--- src/rtl/controller_dpad_mapper_if.sv ---
// Pocket controller record/key types and the controller_dpad_mapper port bundle.
package pocket;

  typedef enum logic [3:0] {
    controller_none               = 4'd0,
    controller_pocket             = 4'd1,
    controller_docked_no_analogue = 4'd2,
    controller_docked_analogue    = 4'd3,
    controller_keyboard           = 4'd4,
    controller_mouse              = 4'd5
  } controller_type_t;

  // Button bits occupy [15:0]; dpad_up is bit 0, face_start is bit 15.
  typedef struct packed {
    controller_type_t controller_type;
    logic [11:0]      unused;
    logic             face_start;
    logic             face_select;
    logic             trig_r3;
    logic             trig_l3;
    logic             trig_r2;
    logic             trig_l2;
    logic             trig_r1;
    logic             trig_l1;
    logic             face_y;
    logic             face_x;
    logic             face_b;
    logic             face_a;
    logic             dpad_right;
    logic             dpad_left;
    logic             dpad_down;
    logic             dpad_up;
  } key_t;

  typedef struct packed {
    key_t       key;
    logic [7:0] lstick_x;
    logic [7:0] lstick_y;
    logic [7:0] rstick_x;
    logic [7:0] rstick_y;
    logic [7:0] ltrig;
    logic [7:0] rtrig;
  } controller_t;

endpackage

interface controller_dpad_mapper_if #(
  parameter int unsigned NUM_CONTROLLERS = 2
);
  import pocket::*;

  controller_t controllers [1:4];
  logic        frame_tick;
  logic [15:0] turbo_mask  [1:NUM_CONTROLLERS];
  key_t        keys        [1:NUM_CONTROLLERS];
  logic [15:0] key_pressed [1:NUM_CONTROLLERS];
  logic        exists      [1:NUM_CONTROLLERS];

  modport master (
    output controllers, frame_tick, turbo_mask,
    input  keys, key_pressed, exists
  );

  modport slave (
    input  controllers, frame_tick, turbo_mask,
    output keys, key_pressed, exists
  );

endinterface

--- src/rtl/controller_dpad_mapper.sv ---
// Maps Pocket controller records to per-player key words: stick-to-D-pad with
// hysteresis, SOCD cleaning, frame-paced turbo, presence and P1 mirroring.
module controller_dpad_mapper
  import pocket::*;
#(
  parameter int unsigned NUM_CONTROLLERS = 2,
  parameter logic        MAP_JOYSTICK    = 1'b1,
  parameter logic [7:0]  THRESH_ON       = 8'd64,
  parameter logic [7:0]  THRESH_OFF      = 8'd48,
  parameter int unsigned TURBO_FRAMES    = 4,
  parameter logic        SOCD_NEUTRAL    = 1'b1,
  parameter logic        MIRROR_P1       = 1'b0
) (
  input logic                     clk,
  input logic                     reset_n,
  controller_dpad_mapper_if.slave bus
);

  localparam int unsigned FC_W = (TURBO_FRAMES > 1) ? $clog2(TURBO_FRAMES) : 1;
  localparam logic [FC_W-1:0] FC_LAST = FC_W'(TURBO_FRAMES - 1);

  localparam logic signed [8:0] ON_P  = $signed({1'b0, THRESH_ON});
  localparam logic signed [8:0] ON_M  = -ON_P;
  localparam logic signed [8:0] OFF_P = $signed({1'b0, THRESH_OFF});
  localparam logic signed [8:0] OFF_M = -OFF_P;

  // Button bit positions inside key_t[15:0].
  localparam int unsigned B_UP    = 0;
  localparam int unsigned B_DOWN  = 1;
  localparam int unsigned B_LEFT  = 2;
  localparam int unsigned B_RIGHT = 3;

  // Pre-mirroring word of every player; player 1's entry feeds mirrored slots.
  key_t own_word [1:NUM_CONTROLLERS];

  // Controllers beyond NUM_CONTROLLERS and stick/trigger fields not mapped here.
  logic unused_inputs;
  assign unused_inputs = ^{bus.controllers[1], bus.controllers[2],
                           bus.controllers[3], bus.controllers[4]};

  for (genvar g = 1; g <= NUM_CONTROLLERS; g++) begin : g_player
    controller_t       ctrl;
    logic              present;
    logic              analog;
    logic signed [8:0] dx;
    logic signed [8:0] dy;
    logic              r_q, l_q, u_q, d_q;
    logic              r_nx, l_nx, u_nx, d_nx;
    logic              ph_q, ph_nx;
    logic [FC_W-1:0]   fc_q, fc_nx;
    logic [15:0]       raw;
    logic [15:0]       merged;
    logic [15:0]       btn;
    key_t              word_nx;
    key_t              keys_q;
    logic [15:0]       pressed_q;
    logic              exists_q;

    assign ctrl    = bus.controllers[g];
    assign raw     = ctrl.key[15:0];
    assign present = (g == 1)
                  || (ctrl.key.controller_type == controller_docked_analogue)
                  || (ctrl.key.controller_type == controller_docked_no_analogue);
    assign analog  = MAP_JOYSTICK
                  && (ctrl.key.controller_type == controller_docked_analogue);
    assign dx      = $signed({1'b0, ctrl.lstick_x}) - 9'sd128;
    assign dy      = $signed({1'b0, ctrl.lstick_y}) - 9'sd128;

    // Stick latches: set past THRESH_ON, clear inside THRESH_OFF, hold between.
    always_comb begin
      r_nx = 1'b0;
      l_nx = 1'b0;
      u_nx = 1'b0;
      d_nx = 1'b0;
      if (analog) begin
        r_nx = r_q;
        l_nx = l_q;
        u_nx = u_q;
        d_nx = d_q;
        if (dx >= ON_P)       r_nx = 1'b1;
        else if (dx < OFF_P)  r_nx = 1'b0;
        if (dx <= ON_M)       l_nx = 1'b1;
        else if (dx > OFF_M)  l_nx = 1'b0;
        if (dy <= ON_M)       u_nx = 1'b1;
        else if (dy > OFF_M)  u_nx = 1'b0;
        if (dy >= ON_P)       d_nx = 1'b1;
        else if (dy < OFF_P)  d_nx = 1'b0;
      end
    end

    // Direction merge, SOCD cleaning and turbo gating of the button word.
    always_comb begin
      merged          = raw;
      merged[B_RIGHT] = raw[B_RIGHT] | r_nx;
      merged[B_LEFT]  = raw[B_LEFT]  | l_nx;
      merged[B_UP]    = raw[B_UP]    | u_nx;
      merged[B_DOWN]  = raw[B_DOWN]  | d_nx;
      if (SOCD_NEUTRAL && merged[B_LEFT] && merged[B_RIGHT]) begin
        merged[B_LEFT]  = 1'b0;
        merged[B_RIGHT] = 1'b0;
      end
      if (SOCD_NEUTRAL && merged[B_UP] && merged[B_DOWN]) begin
        merged[B_UP]   = 1'b0;
        merged[B_DOWN] = 1'b0;
      end

      ph_nx = ph_q;
      fc_nx = fc_q;
      if ((raw & bus.turbo_mask[g]) == '0) begin
        ph_nx = 1'b1;
        fc_nx = '0;
      end else if (bus.frame_tick) begin
        if (fc_q == FC_LAST) begin
          fc_nx = '0;
          ph_nx = ~ph_q;
        end else begin
          fc_nx = fc_q + 1'b1;
        end
      end

      // Gate on the updated phase so a frame tick shows on keys one cycle later.
      btn = merged & ~(bus.turbo_mask[g] & {16{~ph_nx}});
    end

    assign own_word[g] = present ? key_t'({ctrl.key[31:16], btn})
                                 : key_t'({ctrl.key[31:16], 16'h0000});

    // Absent players 2..N optionally take player 1's final word.
    always_comb begin
      word_nx = own_word[g];
      if ((g > 1) && !present && MIRROR_P1) word_nx = own_word[1];
    end

    // Output, stick latch and turbo state registers.
    always_ff @(posedge clk) begin
      if (!reset_n) begin
        keys_q    <= '0;
        pressed_q <= '0;
        exists_q  <= 1'b0;
        r_q       <= 1'b0;
        l_q       <= 1'b0;
        u_q       <= 1'b0;
        d_q       <= 1'b0;
        ph_q      <= 1'b1;
        fc_q      <= '0;
      end else begin
        keys_q    <= word_nx;
        pressed_q <= word_nx[15:0] & ~keys_q[15:0];
        exists_q  <= present;
        r_q       <= r_nx;
        l_q       <= l_nx;
        u_q       <= u_nx;
        d_q       <= d_nx;
        ph_q      <= ph_nx;
        fc_q      <= fc_nx;
      end
    end

    assign bus.keys[g]        = keys_q;
    assign bus.key_pressed[g] = pressed_q;
    assign bus.exists[g]      = exists_q;
  end

endmodule

--- src/flat_wrapper.sv ---
// flat-port wrapper written by rule: the top's interface ports become plain ports
module controller_dpad_mapper_flat import pocket::*;
#(
  parameter int unsigned NUM_CONTROLLERS = 2,
  parameter logic        MAP_JOYSTICK    = 1'b1,
  parameter logic [7:0]  THRESH_ON       = 8'd64,
  parameter logic [7:0]  THRESH_OFF      = 8'd48,
  parameter int unsigned TURBO_FRAMES    = 4,
  parameter logic        SOCD_NEUTRAL    = 1'b1,
  parameter logic        MIRROR_P1       = 1'b0
)
  (clk, reset_n, bus_controllers, bus_frame_tick, bus_turbo_mask, bus_keys, bus_key_pressed, bus_exists);
  controller_dpad_mapper_if #(.NUM_CONTROLLERS(NUM_CONTROLLERS)) bus_i ();
  input logic clk;
  input logic reset_n;
  input wire logic [$bits(bus_i.controllers)-1:0] bus_controllers;
  input wire logic [$bits(bus_i.frame_tick)-1:0] bus_frame_tick;
  input wire logic [$bits(bus_i.turbo_mask)-1:0] bus_turbo_mask;
  output wire logic [$bits(bus_i.keys)-1:0] bus_keys;
  output wire logic [$bits(bus_i.key_pressed)-1:0] bus_key_pressed;
  output wire logic [$bits(bus_i.exists)-1:0] bus_exists;
  assign bus_i.controllers = {>>{bus_controllers}};
  assign bus_i.frame_tick = bus_frame_tick;
  assign bus_i.turbo_mask = {>>{bus_turbo_mask}};
  assign bus_keys = {>>{bus_i.keys}};
  assign bus_key_pressed = {>>{bus_i.key_pressed}};
  assign bus_exists = {>>{bus_i.exists}};
  controller_dpad_mapper #(.NUM_CONTROLLERS(NUM_CONTROLLERS), .MAP_JOYSTICK(MAP_JOYSTICK), .THRESH_ON(THRESH_ON), .THRESH_OFF(THRESH_OFF), .TURBO_FRAMES(TURBO_FRAMES), .SOCD_NEUTRAL(SOCD_NEUTRAL), .MIRROR_P1(MIRROR_P1)) u_core (.clk(clk), .reset_n(reset_n), .bus(bus_i));
endmodule
--- config.mk ---
export PLATFORM = asap7
export DESIGN_NAME = controller_dpad_mapper_flat
export DESIGN_NICKNAME = d
export VERILOG_FILES = /design/src/rtl/controller_dpad_mapper_if.sv /design/src/rtl/controller_dpad_mapper.sv /design/src/flat_wrapper.sv
export SDC_FILE = /design/constraint.sdc
export NUM_CORES = 1
export LEC_CHECK = 0
export BUFFER_PORTS_ARGS = -buffer_cell BUFx2_ASAP7_75t_R
export CAP_MARGIN = 20
export CORE_AREA = 1 1 14.6 14.8
export CORNER = WC
export DETAILED_ROUTE_END_ITERATION = 10
export DIE_AREA = 0 0 15.6 15.8
export PLACE_DENSITY = 0.71
export SYNTH_ARGS = -nofsm -noshare
export SYNTH_HDL_FRONTEND = slang
export SYNTH_SLANG_ARGS = --single-unit
--- constraint.sdc ---
# times in ps, capacitances in fF
create_clock -name clk -period 660 [get_ports clk]
set_input_delay 66 -clock clk [delete_from_list [all_inputs] [get_ports clk]]
set_output_delay 66 -clock clk [all_outputs]
set_load 1 [all_outputs]
After elaboration in Yosys (flattened, before gate mapping)
Index checks and enable logic that the tools add are counted.
{ "classes": {"add_sub_neg": 6, "eq_ne": 5, "order_cmp": 16, "bitwise_logic": 25, "muxes": 38, "n_reduce_logical": 9} }
{ "ops": {"columns": ["operator", "n"], "rows": [
  ["16-bit AND", 8],
  ["16-bit NOT", 4],
  ["9-bit by 8-bit >= comparator with 1-bit output (second input constant)", 4],
  ["9-bit by 7-bit > comparator with 1-bit output (second input constant)", 4],
  ["9-bit by 7-bit <= comparator with 1-bit output (second input constant)", 4],
  ["9-bit by 7-bit less-than comparator with 1-bit output (second input constant)", 4],
  ["8-bit by 8-bit subtractor with 9-bit output (second input constant)", 4],
  ["16-bit zero test", 2],
  ["1-bit two-way mux", 31],
  ["16-bit two-way mux", 1],
  ["4-bit by 2-bit equality test with 1-bit output (second input constant)", 3],
  ["2-bit two-way mux", 6],
  ["1-bit bitwise OR", 8],
  ["1-bit NOT", 5],
  ["2-bit by 1-bit adder with 2-bit output (second input constant)", 2],
  ["2-bit equality test (second input constant)", 2],
  ["1-bit logical AND", 4],
  ["2-bit OR reduction", 2],
  ["1-bit logical OR", 1]
]} }
{ "word_totals": {"word_cells": 151, "output_inout_bits": 98, "input_bits": 355, "register_bits": 112} }

Depth between registers and ports, before layout
Gate-level depths: netlist (run 1).
{ "depth": {"depth_word": 11, "mapped_depth": 7, "depth_no_buf": 5} }

Least setup slack after synthesis (run 1)
Ideal clock, no wire load.
{ "synth_timing": {"path_kind": "in2reg", "from": "input bus_turbo_mask[30]", "to": "register u_core.g_player[1].pressed_q[15]", "n_path_buf": 2, "setup_slack_ps": 283.7, "arrival_time_ps": 348.7, "stages": 7, "setup_ps": 27.6, "t_required_ps": 632.4, "cell_sequence": "AO22x1 -> OR4x1 -> OAI22x1 -> BUFx6f -> OA211x2 -> BUFx6f -> AND2x4"} }
{ "synth_via": {"elab_chain_cells": 8} }
{ "synth_rtl": {"columns": ["item", "line_no", "text"], "rows": [
  ["from (decl)", "flat_wrapper.sv:18", "input wire logic [$bits(bus_i.turbo_mask)-1:0] bus_turbo_mask;"],
  ["16-bit AND", "controller_dpad_mapper.sv:109", "if ((raw & bus.turbo_mask[g]) == '0) begin"],
  ["16-bit zero test", "controller_dpad_mapper.sv:109", null],
  ["1-bit two-way mux", "controller_dpad_mapper.sv:109", null],
  ["1-bit NOT", "controller_dpad_mapper.sv:122", "btn = merged & ~(bus.turbo_mask[g] & {16{~ph_nx}});"],
  ["16-bit AND", "controller_dpad_mapper.sv:122", null],
  ["16-bit NOT", "controller_dpad_mapper.sv:122", null],
  ["16-bit AND", "controller_dpad_mapper.sv:122", null],
  ["16-bit AND", "controller_dpad_mapper.sv:148", "pressed_q <= word_nx[15:0] & ~keys_q[15:0];"],
  ["to (signal assigned)", "controller_dpad_mapper.sv:148", null],
  ["to (decl)", "controller_dpad_mapper.sv:56", "logic [15:0] pressed_q;"]
]} }
Every way passes these cells.
A chain may end at the register's enable or synchronous reset.

Worst setup path in the final report (run 1)
{ "layout_timing": {"from": "register u_core.g_player[2].fc_q[0]", "to": "register u_core.g_player[2].keys_q, in the netlist u_core.bus.keys[15]"} }
{ "layout_via": {"elab_chain_cells": 9} }
{ "layout_rtl": {"columns": ["item", "line_no", "text"], "rows": [
  ["from (decl)", "controller_dpad_mapper.sv:50", "logic [FC_W-1:0] fc_q, fc_nx;"],
  ["from (signal assigned)", "controller_dpad_mapper.sv:155", "fc_q <= fc_nx;"],
  ["2-bit equality test", "controller_dpad_mapper.sv:113", "if (fc_q == FC_LAST) begin"],
  ["1-bit two-way mux", "controller_dpad_mapper.sv:113", null],
  ["1-bit two-way mux", "controller_dpad_mapper.sv:112", "end else if (bus.frame_tick) begin"],
  ["1-bit two-way mux", "controller_dpad_mapper.sv:109", null],
  ["1-bit NOT", "controller_dpad_mapper.sv:122", null],
  ["16-bit AND", "controller_dpad_mapper.sv:122", null],
  ["16-bit NOT", "controller_dpad_mapper.sv:122", null],
  ["16-bit AND", "controller_dpad_mapper.sv:122", null],
  ["16-bit two-way mux", "controller_dpad_mapper.sv:125", "assign own_word[g] = present ? key_t'({ctrl.key[31:16], btn})"],
  ["to (signal assigned)", "controller_dpad_mapper.sv:147", "keys_q <= word_nx;"],
  ["to (decl)", "controller_dpad_mapper.sv:55", "key_t keys_q;"]
]} }
Every way passes these cells.

==> results of run 1 <==
## layer usage
metal	global-route usage	up-vias	routed length, um
M1	-	2089	-
M2	0.1943	2451	726
M3	0.1157	393	544
M4	0.06329	131	264
M5	0.04821	0	164
M6	0	0	0
M7	0	-	0
## cell families after synthesis
group	after synthesis	share of synthesized area
XOR/XNOR	2	0.004925
AO/OA/AOI/OAI	86	0.1538
flip-flops	112	0.5015
AND/OR/NAND/NOR	128	0.1847
adder cells (fa/ha/maj)	2	0.004030
buffers and inverters	184	0.1511
## registers in the layout, indices dropped and copies added (netlist names)
| register | cells |
|---|---|
| u_core.g_player.ph_q | 2 |
| u_core.g_player.d_q | 2 |
| u_core.g_player.fc_q | 4 |
| u_core.g_player.exists_q | 2 |
| u_core.g_player.u_q | 2 |
| u_core.g_player.l_q | 2 |
| u_core.g_player.pressed_q | 32 |
| u_core.bus.keys | 64 |
| u_core.g_player.r_q | 2 |
## worst max-delay path, delay by kind of cell, from the launching register on
| family | cells | cell delay [ps] |
|---|---|---|
| AOI/OAI and AO/OA | 2 | 209 |
| DFF | 1 | 105 |
| buffers and inverters | 1 | 28 |
| and+or+nand+nor | 1 | 35 |
## per-stage QoR
step	area, um2	std cells
after floorplan	65.13	514
after global placement	81.28	804
after detailed placement	81.28	804
after CTS	86.44	865
after global routing	87.03	873
final	87.03	873
## area by class of cell
cell class                 count  area share
clock inverter                 6    0.009717
tap                          100     0.03351
inverter                     144     0.07237
multi-input combinational    218      0.2600
clock buffer                  10     0.01189
timing repair buffer         283      0.2372
sequential                   112      0.3753
## power by group through the flow
| stage | sequential (mW) | clock [mW] | combinational, mW |
|---|---|---|---|
| finish | 0.165 | 0.0830 | 0.0465 |
| global route | 0.165 | 0.0895 | 0.0493 |
| CTS | 0.165 | 0.0851 | 0.0462 |
| detailed placement | 0.172 | 0 | 0.0423 |
| global placement | 0.172 | 0 | 0.0420 |
| floorplan | 0.171 | 0 | 0.0236 |
## Yosys cell counts (3+ instances only)
master    count  area (um2)
AND2x2       49       4.287
AND2x4        5      0.7290
AND3x1       27       2.362
AND4x1        9      0.9185
AND4x2        4      0.4666
AND5x1        3      0.3499
AO21x1       14       1.225
AO22x1       16       2.100
AOI21x1       6      0.6998
BUFx2        21       1.531
BUFx3        13       1.137
BUFx6f        6      0.8748
DFFHQNx1    112       32.66
INVx1       144       6.299
NAND2x1       7      0.6124
NOR2x1        6      0.5249
OA211x2      28       3.266
OA21x2       15       1.531
OR2x2         5      0.4374
OR4x1         8      0.8165
## worst paths after layout
path                                                          to  slack, ps  depth (start not counted)
worst max-delay path                         u_core.bus.keys[15]        258                          4
worst min-delay path            u_core.g_player[2].pressed_q[15]          7                          3
worst max register to register               u_core.bus.keys[15]        258                          4
worst min register to register  u_core.g_player[1].pressed_q[11]         84                          1
==> results.md, run 1 <==
* Worst setup startpoint: u_core.g_player[2].fc_q[0]
* Initial drt markers at 104
* Setup TNS at 0 ps
* Area growth, synth to finish at 33.62%
* Clock period minus final worst setup slack at 402.2 ps
* Hold WS at 6.939 ps
* IO buf count at 228
* Wire per inst at 1.946 um
* DRT Wirelength at 1.699 mm
* CTS tree: done
* CP endpoint kind: flop
* Clock buffer count from CTS at 9
* GPL Wtd Cong at 0.5626
* Die Span X at 15.60 um
* Maxcap violations at 0
* Syn. warnings at 1
* Static leakage at 1071 nW
* Run status: completed
* Critical setup path kind: reg2reg
* CP max stage delay at 126 ps
* Nets@finish at 1,123
* Hold Crit Class: in2reg
* Post-synthesis sequential area ratio at 0.5015
* Register Area at 32.66 um2
* VDD IR max at 1032 uV
* Final Core Density at 0.4756
* Fraction of layout cells with a size suffix above 1 at 0.5369
* FP Rows at 50
* # IOs at 453
* Reg clk slew, reported paths at 53 ps
* Root Driver: BUFx4
* Total GRT Usage at 0.08332
* Core ar. at 183.0 um2
* First-pass DRT Iterations at 3
* Slowest-stage cell, CP: OAI21x1
* Switching share of total power at 0.2642
* Crit path DAT at 482 ps
* Fmax at 2486 MHz
* CP Cell Sequence: INVx1 -> AND4x1 -> OAI21x1 -> OA211x2
* Mean Syn Cell Area at 0.1267 um2
* Fill count at 1,004
* Synthesis-stage register bit count at 112
* RSZ-0062 raised after global routing: false
* Post-synth net total at 869
* DRC Markers at 0
* Final HPWL from detailed placement at 1.373 mm
* Post-CTS Repair Setup Buffers at 0
* Commonest cells after routing, fill and taps aside: BUFx2 (282), INVx1 (144), DFFHQNx1 (112)
* Clock Skew at 7.397 ps
* H-tree depth at 3
* Worst Setup Start Kind: flop
* Psw at 0.07783 mW
* Hold_buf cts at 45
* First-pass GRT wire length at 2.519 mm
* Power Total at 0.2946 mW
* N_diodes at 0
* Logic gate share of total power at 0.158
* Most common cell after layout, fill and taps aside: BUFx2
* Via count at 5,064
* Final antenna-violating net count at 0
* CTS max path bufs at 2
* Worst R2R Start: u_core.g_player[2].fc_q[0]
* Mapped Cells at 514
* Netlist cell types at 30
* Chip Height at 15.80 um
* Mapped Area at 65.13 um2
* Worst-Skew Late Latency at 101 ps
* Max Slew Vio Count at 0
* Critical Path Fanout Max at 26
* Hold Crit Start: bus_controllers[223]
* Initial Util at 0.3559
* Rel. slew slack at 0.1286
* CP required at 740 ps
* Final worst setup slack at 257.8 ps
* PwrDens at 3385 nW/um2
* CTS Sinks at 112
* Clock power frac at 0.282
* Seq pwr share at 0.560
* Top_reg_cell synth: DFFHQNx1
* Resized Gates After CTS at 0
* Largest net degree at the start of global routing at 60
* Async set-reset flop share out of synthesis at 0
* Final Hold Violating Endpoints at 0
* Setup WS pre-CTS at 216.4 ps
* Multi-input gate area at 22.63 um2
* Worst Tran Pin Value at 278.8 ps
* Vias per cell at 5.801
* Die area at 246.5 um2
* Number of setup violations in the final report at 0
* Total grt overflow at 0
* Vias in the first global route at 4,913
* Fin crit share at 0.6094
* P_int at 0.2157 mW
Note: power is estimated with default switching activity, not from simulation.
==> run 2: changes to the inputs <==
--- a/config.mk
+++ b/config.mk
@@ -7,11 +7,11 @@
 export LEC_CHECK = 0
 export BUFFER_PORTS_ARGS = -buffer_cell BUFx2_ASAP7_75t_R
 export CAP_MARGIN = 20
-export CORE_AREA = 1 1 14.6 14.8
+export CORE_MARGIN = 1
+export CORE_UTILIZATION = 36
 export CORNER = WC
 export DETAILED_ROUTE_END_ITERATION = 10
-export DIE_AREA = 0 0 15.6 15.8
-export PLACE_DENSITY = 0.71
+export PLACE_DENSITY = 0.75
 export SYNTH_ARGS = -nofsm -noshare
 export SYNTH_HDL_FRONTEND = slang
 export SYNTH_SLANG_ARGS = --single-unit
==> constraint.sdc (replaced) <==
# times in ps, capacitances in fF
create_clock -name clk -period 340 [get_ports clk]
set_input_delay 34 -clock clk [delete_from_list [all_inputs] [get_ports clk]]
set_output_delay 34 -clock clk [all_outputs]
set_load 1 [all_outputs]
==> run 2 against run 1 <==
  * Sequential power is 94% higher
  * First-iteration DRC count is 33% lower
  * Flip-flop and latch count stayed put
  * Largest cell class unchanged
==> results.md, run 2 (synthesis gave the netlist of run 1 again) <==
* Rel. slew slack at 0.5994
* Fmax at 3020 MHz
* CP required at 420 ps
* Run status: completed
* VDD IR max at 3154 uV
* Max reg flops at 64
* Setup slack, reg-to-reg at 9 ps
* Switching share of total power at 0.2496
* WP buf/inv at 2
* CTS max path bufs at 2
* N_diodes at 0
* Final antenna-violating net count at 0
* Total grt overflow at 0
* GPL Wtd Cong at 0.5592
* Psw at 0.1535 mW
* Worst setup startpoint: u_core.g_player[2].fc_q[0]
* Die area at 238.7 um2
* Vias in the first global route at 5,586
* Area growth, synth to finish at 49.47%
* Critical Path Fanout Max at 4
* Total GRT Usage at 0.09500
* Maxcap violations at 0
* Largest delay contributor family on the critical path: simple AND/OR/NAND/NOR gates
* RSZ-0062 raised after global routing: false
* Commonest cells after routing, fill and taps aside: BUFx2 (411), INVx1 (144), DFFHQNx1 (112)
* DR WL M3 at 683 um
* IO buf count at 228
* Worst Setup Start Kind: flop
* Crit path DAT at 411 ps
* Initial Util at 0.3676
* Register Area at 32.66 um2
* DR WL M4 at 312 um
* Logic gate share of total power at 0.181
* Worst-Skew Late Latency at 101 ps
* FP Rows at 49
* PwrDens at 6315 nW/um2
* Largest net degree at the start of global routing at 60
* Worst r2r dst: u_core.bus.keys[1]
* Number of setup violations in the final report at 0
* Worst R2R Start: u_core.g_player[2].fc_q[0]
* Fill count at 897
* Most common cell after layout, fill and taps aside: BUFx2
* CP endpoint kind: flop
* Cells on worst reg2reg path at 6
* Final worst setup slack at 8.901 ps
* Multi-input gate area at 22.63 um2
* Final Hold Violating Endpoints at 0
* Root Driver: BUFx4
* Worst Tran Pin Value at 128.2 ps
* Seq pwr share at 0.521
* Final HPWL from detailed placement at 1.450 mm
* Die Span X at 15.45 um
* DRT Wirelength at 1.890 mm
* Wire per inst at 1.881 um
* First-pass DRT Iterations at 3
* Vias per cell at 5.700
* H-tree depth at 3
* # IOs at 453
* P_int at 0.4600 mW
* Max Slew Vio Count at 0
* Clock period minus final worst setup slack at 331.1 ps
* Placed inst area at 84.61 um2
* Static leakage at 1249 nW
* Initial drt markers at 70
* Core ar. at 177.2 um2
* Hold Crit Class: in2reg
* Reg clk slew, reported paths at 51 ps
* Cell area after layout at 97.35 um2
* Fin crit share at 0.9738
* CTS tree: done
* WL M2 at 769 um
* DRC Markers at 0
* Slowest-stage cell, CP: DFFHQNx1
* Clock Skew at 8.501 ps
* Fraction of layout cells with a size suffix above 1 at 0.6053
* Crit path capture: u_core.bus.keys[1]
* Setup WS pre-CTS at -15.15 ps
* Via count at 5,729
* CTS Sinks at 112
* Setup TNS at 0 ps
* Nets@finish at 1,257
* Chip Height at 15.45 um
* Instance count on the critical path at 6
* CP max stage delay at 102 ps
* First-pass GRT wire length at 2.829 mm
* CP Cell Sequence: INVx1 -> AND4x1 -> OA22x2 -> NAND2x1 -> AND3x1 -> BUFx2
* Critical setup path kind: reg2reg
* Clock buffer count from CTS at 9
* Clock power frac at 0.299
run 2: cell count changes in the layout (fill, tap and decap cells not counted), sizes merged:
cell,before,now
CKINVDC,1,0
INV,149,148
BUF,293,429
run 2: layer usage:
metal | share of wire | vias to the layer above | GRT usage
M7 | 0 | - | 0
M6 | 0 | 0 | 0
M5 | 0.066 | 0 | 0.04219
M4 | 0.17 | 118 | 0.07304
M3 | 0.36 | 427 | 0.1467
M2 | 0.41 | 2827 | 0.2140
M1 | - | 2357 | -
run 2: per-stage QoR:
stage / hold slack [ps] / utilization / total power, mW / std cells
2_1_floorplan: 17.98 / - / 0.3777 / 514
3_3_place_gp: 69.23 / 0.4775 / 0.4206 / 842
3_5_place_dp: 69.57 / 0.4775 / 0.4213 / 842
4_1_cts: 0.3059 / 0.5474 / 0.6165 / 1000
5_1_grt: 0.8807 / 0.5495 / 0.6318 / 1005
6_report: 6.498 / 0.5495 / 0.6148 / 1005
run 2: what timing repair did:
| item | 4_1_cts | 5_1_grt |
|---|---|---|
| resized for setup | 0 | 0 |
| endpoints found under the setup margin | 0 | 2 |
| hold endpoints to repair | 84 | 4 |
| hold buffers | 142 | 4 |
| setup buffers | 0 | 1 |
run 2: tightest hold or removal path: cells and delay by family:
family                 cells  cell delay [ps]
AOI/OAI and AO/OA          1               47
buffers and inverters      3               53
run 2: final cells by class:
type                            instances  share of cell area
Timing Repair Buffer                  417              0.3172
Clock buffer                           12             0.01677
Clock inverter                          4            0.004044
Sequential cell                       112              0.3355
Inverter                              144             0.06470
Multi-Input combinational cell        218              0.2324
Tap cell                               98             0.02935
run 2: power by group through the flow:
stage          clock network (mW)  registers, mW  logic [mW]
6_report                    0.184          0.320       0.111
5_1_grt                     0.194          0.321       0.117
4_1_cts                     0.187          0.320       0.110
3_5_place_dp                    0          0.333      0.0885
3_3_place_gp                    0          0.333      0.0879
2_1_floorplan                   0          0.332      0.0454
run 2: worst min path at each step:
stage	from	endpoint	slack, ps	depth (start not counted)
4_1_cts	bus_controllers[223]	u_core.g_player[2].pressed_q[15]	0.3	4
6_report	bus_turbo_mask[25]	u_core.bus.keys[41]	6	4
3_3_place_gp	bus_controllers[227]	u_core.bus.keys[19]	69	2
3_5_place_dp	bus_controllers[314]	u_core.bus.keys[58]	70	2
2_1_floorplan	reset_n	u_core.g_player[1].exists_q	18	0
5_1_grt	bus_turbo_mask[23]	u_core.bus.keys[39]	0.9	4
==> run 3: changes to the inputs <==
--- a/config.mk
+++ b/config.mk
@@ -8,10 +8,11 @@
 export BUFFER_PORTS_ARGS = -buffer_cell BUFx2_ASAP7_75t_R
 export CAP_MARGIN = 20
 export CORE_MARGIN = 1
-export CORE_UTILIZATION = 36
+export CORE_UTILIZATION = 37
 export CORNER = WC
+export CTS_BUF_LIST = BUFx8_ASAP7_75t_R
 export DETAILED_ROUTE_END_ITERATION = 10
-export PLACE_DENSITY = 0.75
+export PLACE_DENSITY = 0.77
 export SYNTH_ARGS = -nofsm -noshare
 export SYNTH_HDL_FRONTEND = slang
 export SYNTH_SLANG_ARGS = --single-unit
==> run 3 against run 2 <==
  * Final area decreased by 7.6%
  * Critical path type unchanged
  * Critical path depth decreased by 1
  * Clock power increased by 5%
  * Die area decreased by 2.4%
==> results.md, run 3 (synthesis gave the netlist of run 1 again) <==
* Fmax at 3075 MHz
* FP Rows at 48
* Total GRT Usage at 0.09132
* Die area at 233.1 um2
* DRT Wirelength at 1.783 mm
* Vias per cell at 5.721
* Setup TNS at 0 ps
* Critical setup path kind: reg2reg
* IO buf count at 228
* Root Driver: BUFx8
* Chip Height at 15.27 um
* Worst Setup Start Kind: flop
* Final worst setup slack at 14.77 ps
* VDD IR max at 3342 uV
* Final antenna-violating net count at 0
* Most common cell after layout, fill and taps aside: BUFx2
* Crit path DAT at 383 ps
* Clock buffer count from CTS at 9
* Hold WS at 3.137 ps
* Critical Path Fanout Max at 4
* Nets@finish at 1,155
* # IOs at 453
* Vias in the first global route at 5,039
* Run status: completed
* Worst-Skew Late Latency at 78 ps
* Reg clk slew, reported paths at 32 ps
* CTS tree: done
* First-pass GRT wire length at 2.584 mm
* Number of setup violations in the final report at 0
* Initial Util at 0.3798
* Clock period minus final worst setup slack at 325.2 ps
* Rel. slew slack at 0.6261
* CTS max path bufs at 2
* RSZ-0062 raised after global routing: false
* Fin crit share at 0.9565
* N_diodes at 0
* Via count at 5,155
* Static leakage at 1132 nW
* PwrDens at 6782 nW/um2
* Worst Tran Pin Value at 119.7 ps
* Placed Instances at 845
* Final HPWL from detailed placement at 1.467 mm
* Final Core Density at 0.5247
* Largest net degree at the start of global routing at 60
* Clock Skew at 4.567 ps
* Maxcap violations at 0
* Fraction of layout cells with a size suffix above 1 at 0.5540
* Setup slack, reg-to-reg at 15 ps
* Initial drt markers at 98
* Max Slew Vio Count at 0
* GPL Wtd Cong at 0.5790
* Die Span X at 15.27 um
* CP required at 398 ps
* Total grt overflow at 0
* Commonest cells after routing, fill and taps aside: BUFx2 (309), INVx1 (145), DFFHQNx1 (112)
* Hold Crit Class: in2reg
* CTS Sinks at 112
* First-pass DRT Iterations at 4
* Final Hold Violating Endpoints at 0
* Max reg flops at 64
* H-tree depth at 3
* Area growth, synth to finish at 38.15%
* Setup WS pre-CTS at -15.52 ps
* Core ar. at 171.5 um2
* Wire per inst at 1.979 um
* Finished Layout Cells at 901
* DRC Markers at 0
* CP endpoint kind: flop
[run 3: critical path, cell delays in order (launching register included)]
cell      delay (ps)
DFFHQNx1         100
INVx1             26
AND4x1            34
OA22x2            54
NAND2x1           27
AND5x1            63
[run 3: metal layers]
metal  GRT usage  wire, um  vias to the layer above
M1             -         -                     2153
M2        0.2112       712                     2473
M3        0.1301       593                      402
M4       0.07248       324                      125
M5       0.04772       153                        2
M6             0         0                        0
M7             0         0                        -
[run 3: report_power, final]
group	internal [mW]	switching, mW	total (mW)
clock network	0.0910	0.102	0.193
logic	0.0558	0.0389	0.0955
registers	0.317	0.00497	0.322
[run 3: path summary, 6_finish.rpt]
kind	start	end	cells past startpoint
worst max-delay path	u_core.g_player[2].fc_q[0]	u_core.g_player[2].pressed_q[2]	5
worst max register to register	u_core.g_player[2].fc_q[0]	u_core.g_player[2].pressed_q[2]	5
worst min register to register	u_core.bus.keys[35]	u_core.g_player[1].pressed_q[3]	1
worst min-delay path	bus_controllers[218]	u_core.g_player[2].pressed_q[10]	3
[run 3: cell type report]
cell class | instances | area (um2)
fill | 937 | 81.49
multi-input combinational | 218 | 22.63
timing repair buffer | 315 | 23.28
clock buffer | 11 | 1.925
clock inverter | 5 | 0.3791
tap | 96 | 2.799
sequential | 112 | 32.66
inverter | 144 | 6.299
[run 3: metrics by stage]
stage | power [mW] | area (um2)
final | 0.6102 | 89.97
after global routing | 0.6275 | 89.97
after CTS | 0.6137 | 89.90
after detailed placement | 0.4219 | 84.75
after global placement | 0.4210 | 84.75
after floorplan | 0.3777 | 65.13
[run 3: repair_timing]
| action | 4_1_cts | 5_1_grt |
|---|---|---|
| setup buffers | 0 | 0 |
| endpoints found under the hold margin | 38 | 1 |
| hold buffers | 39 | 1 |
| resized for setup | 0 | 0 |
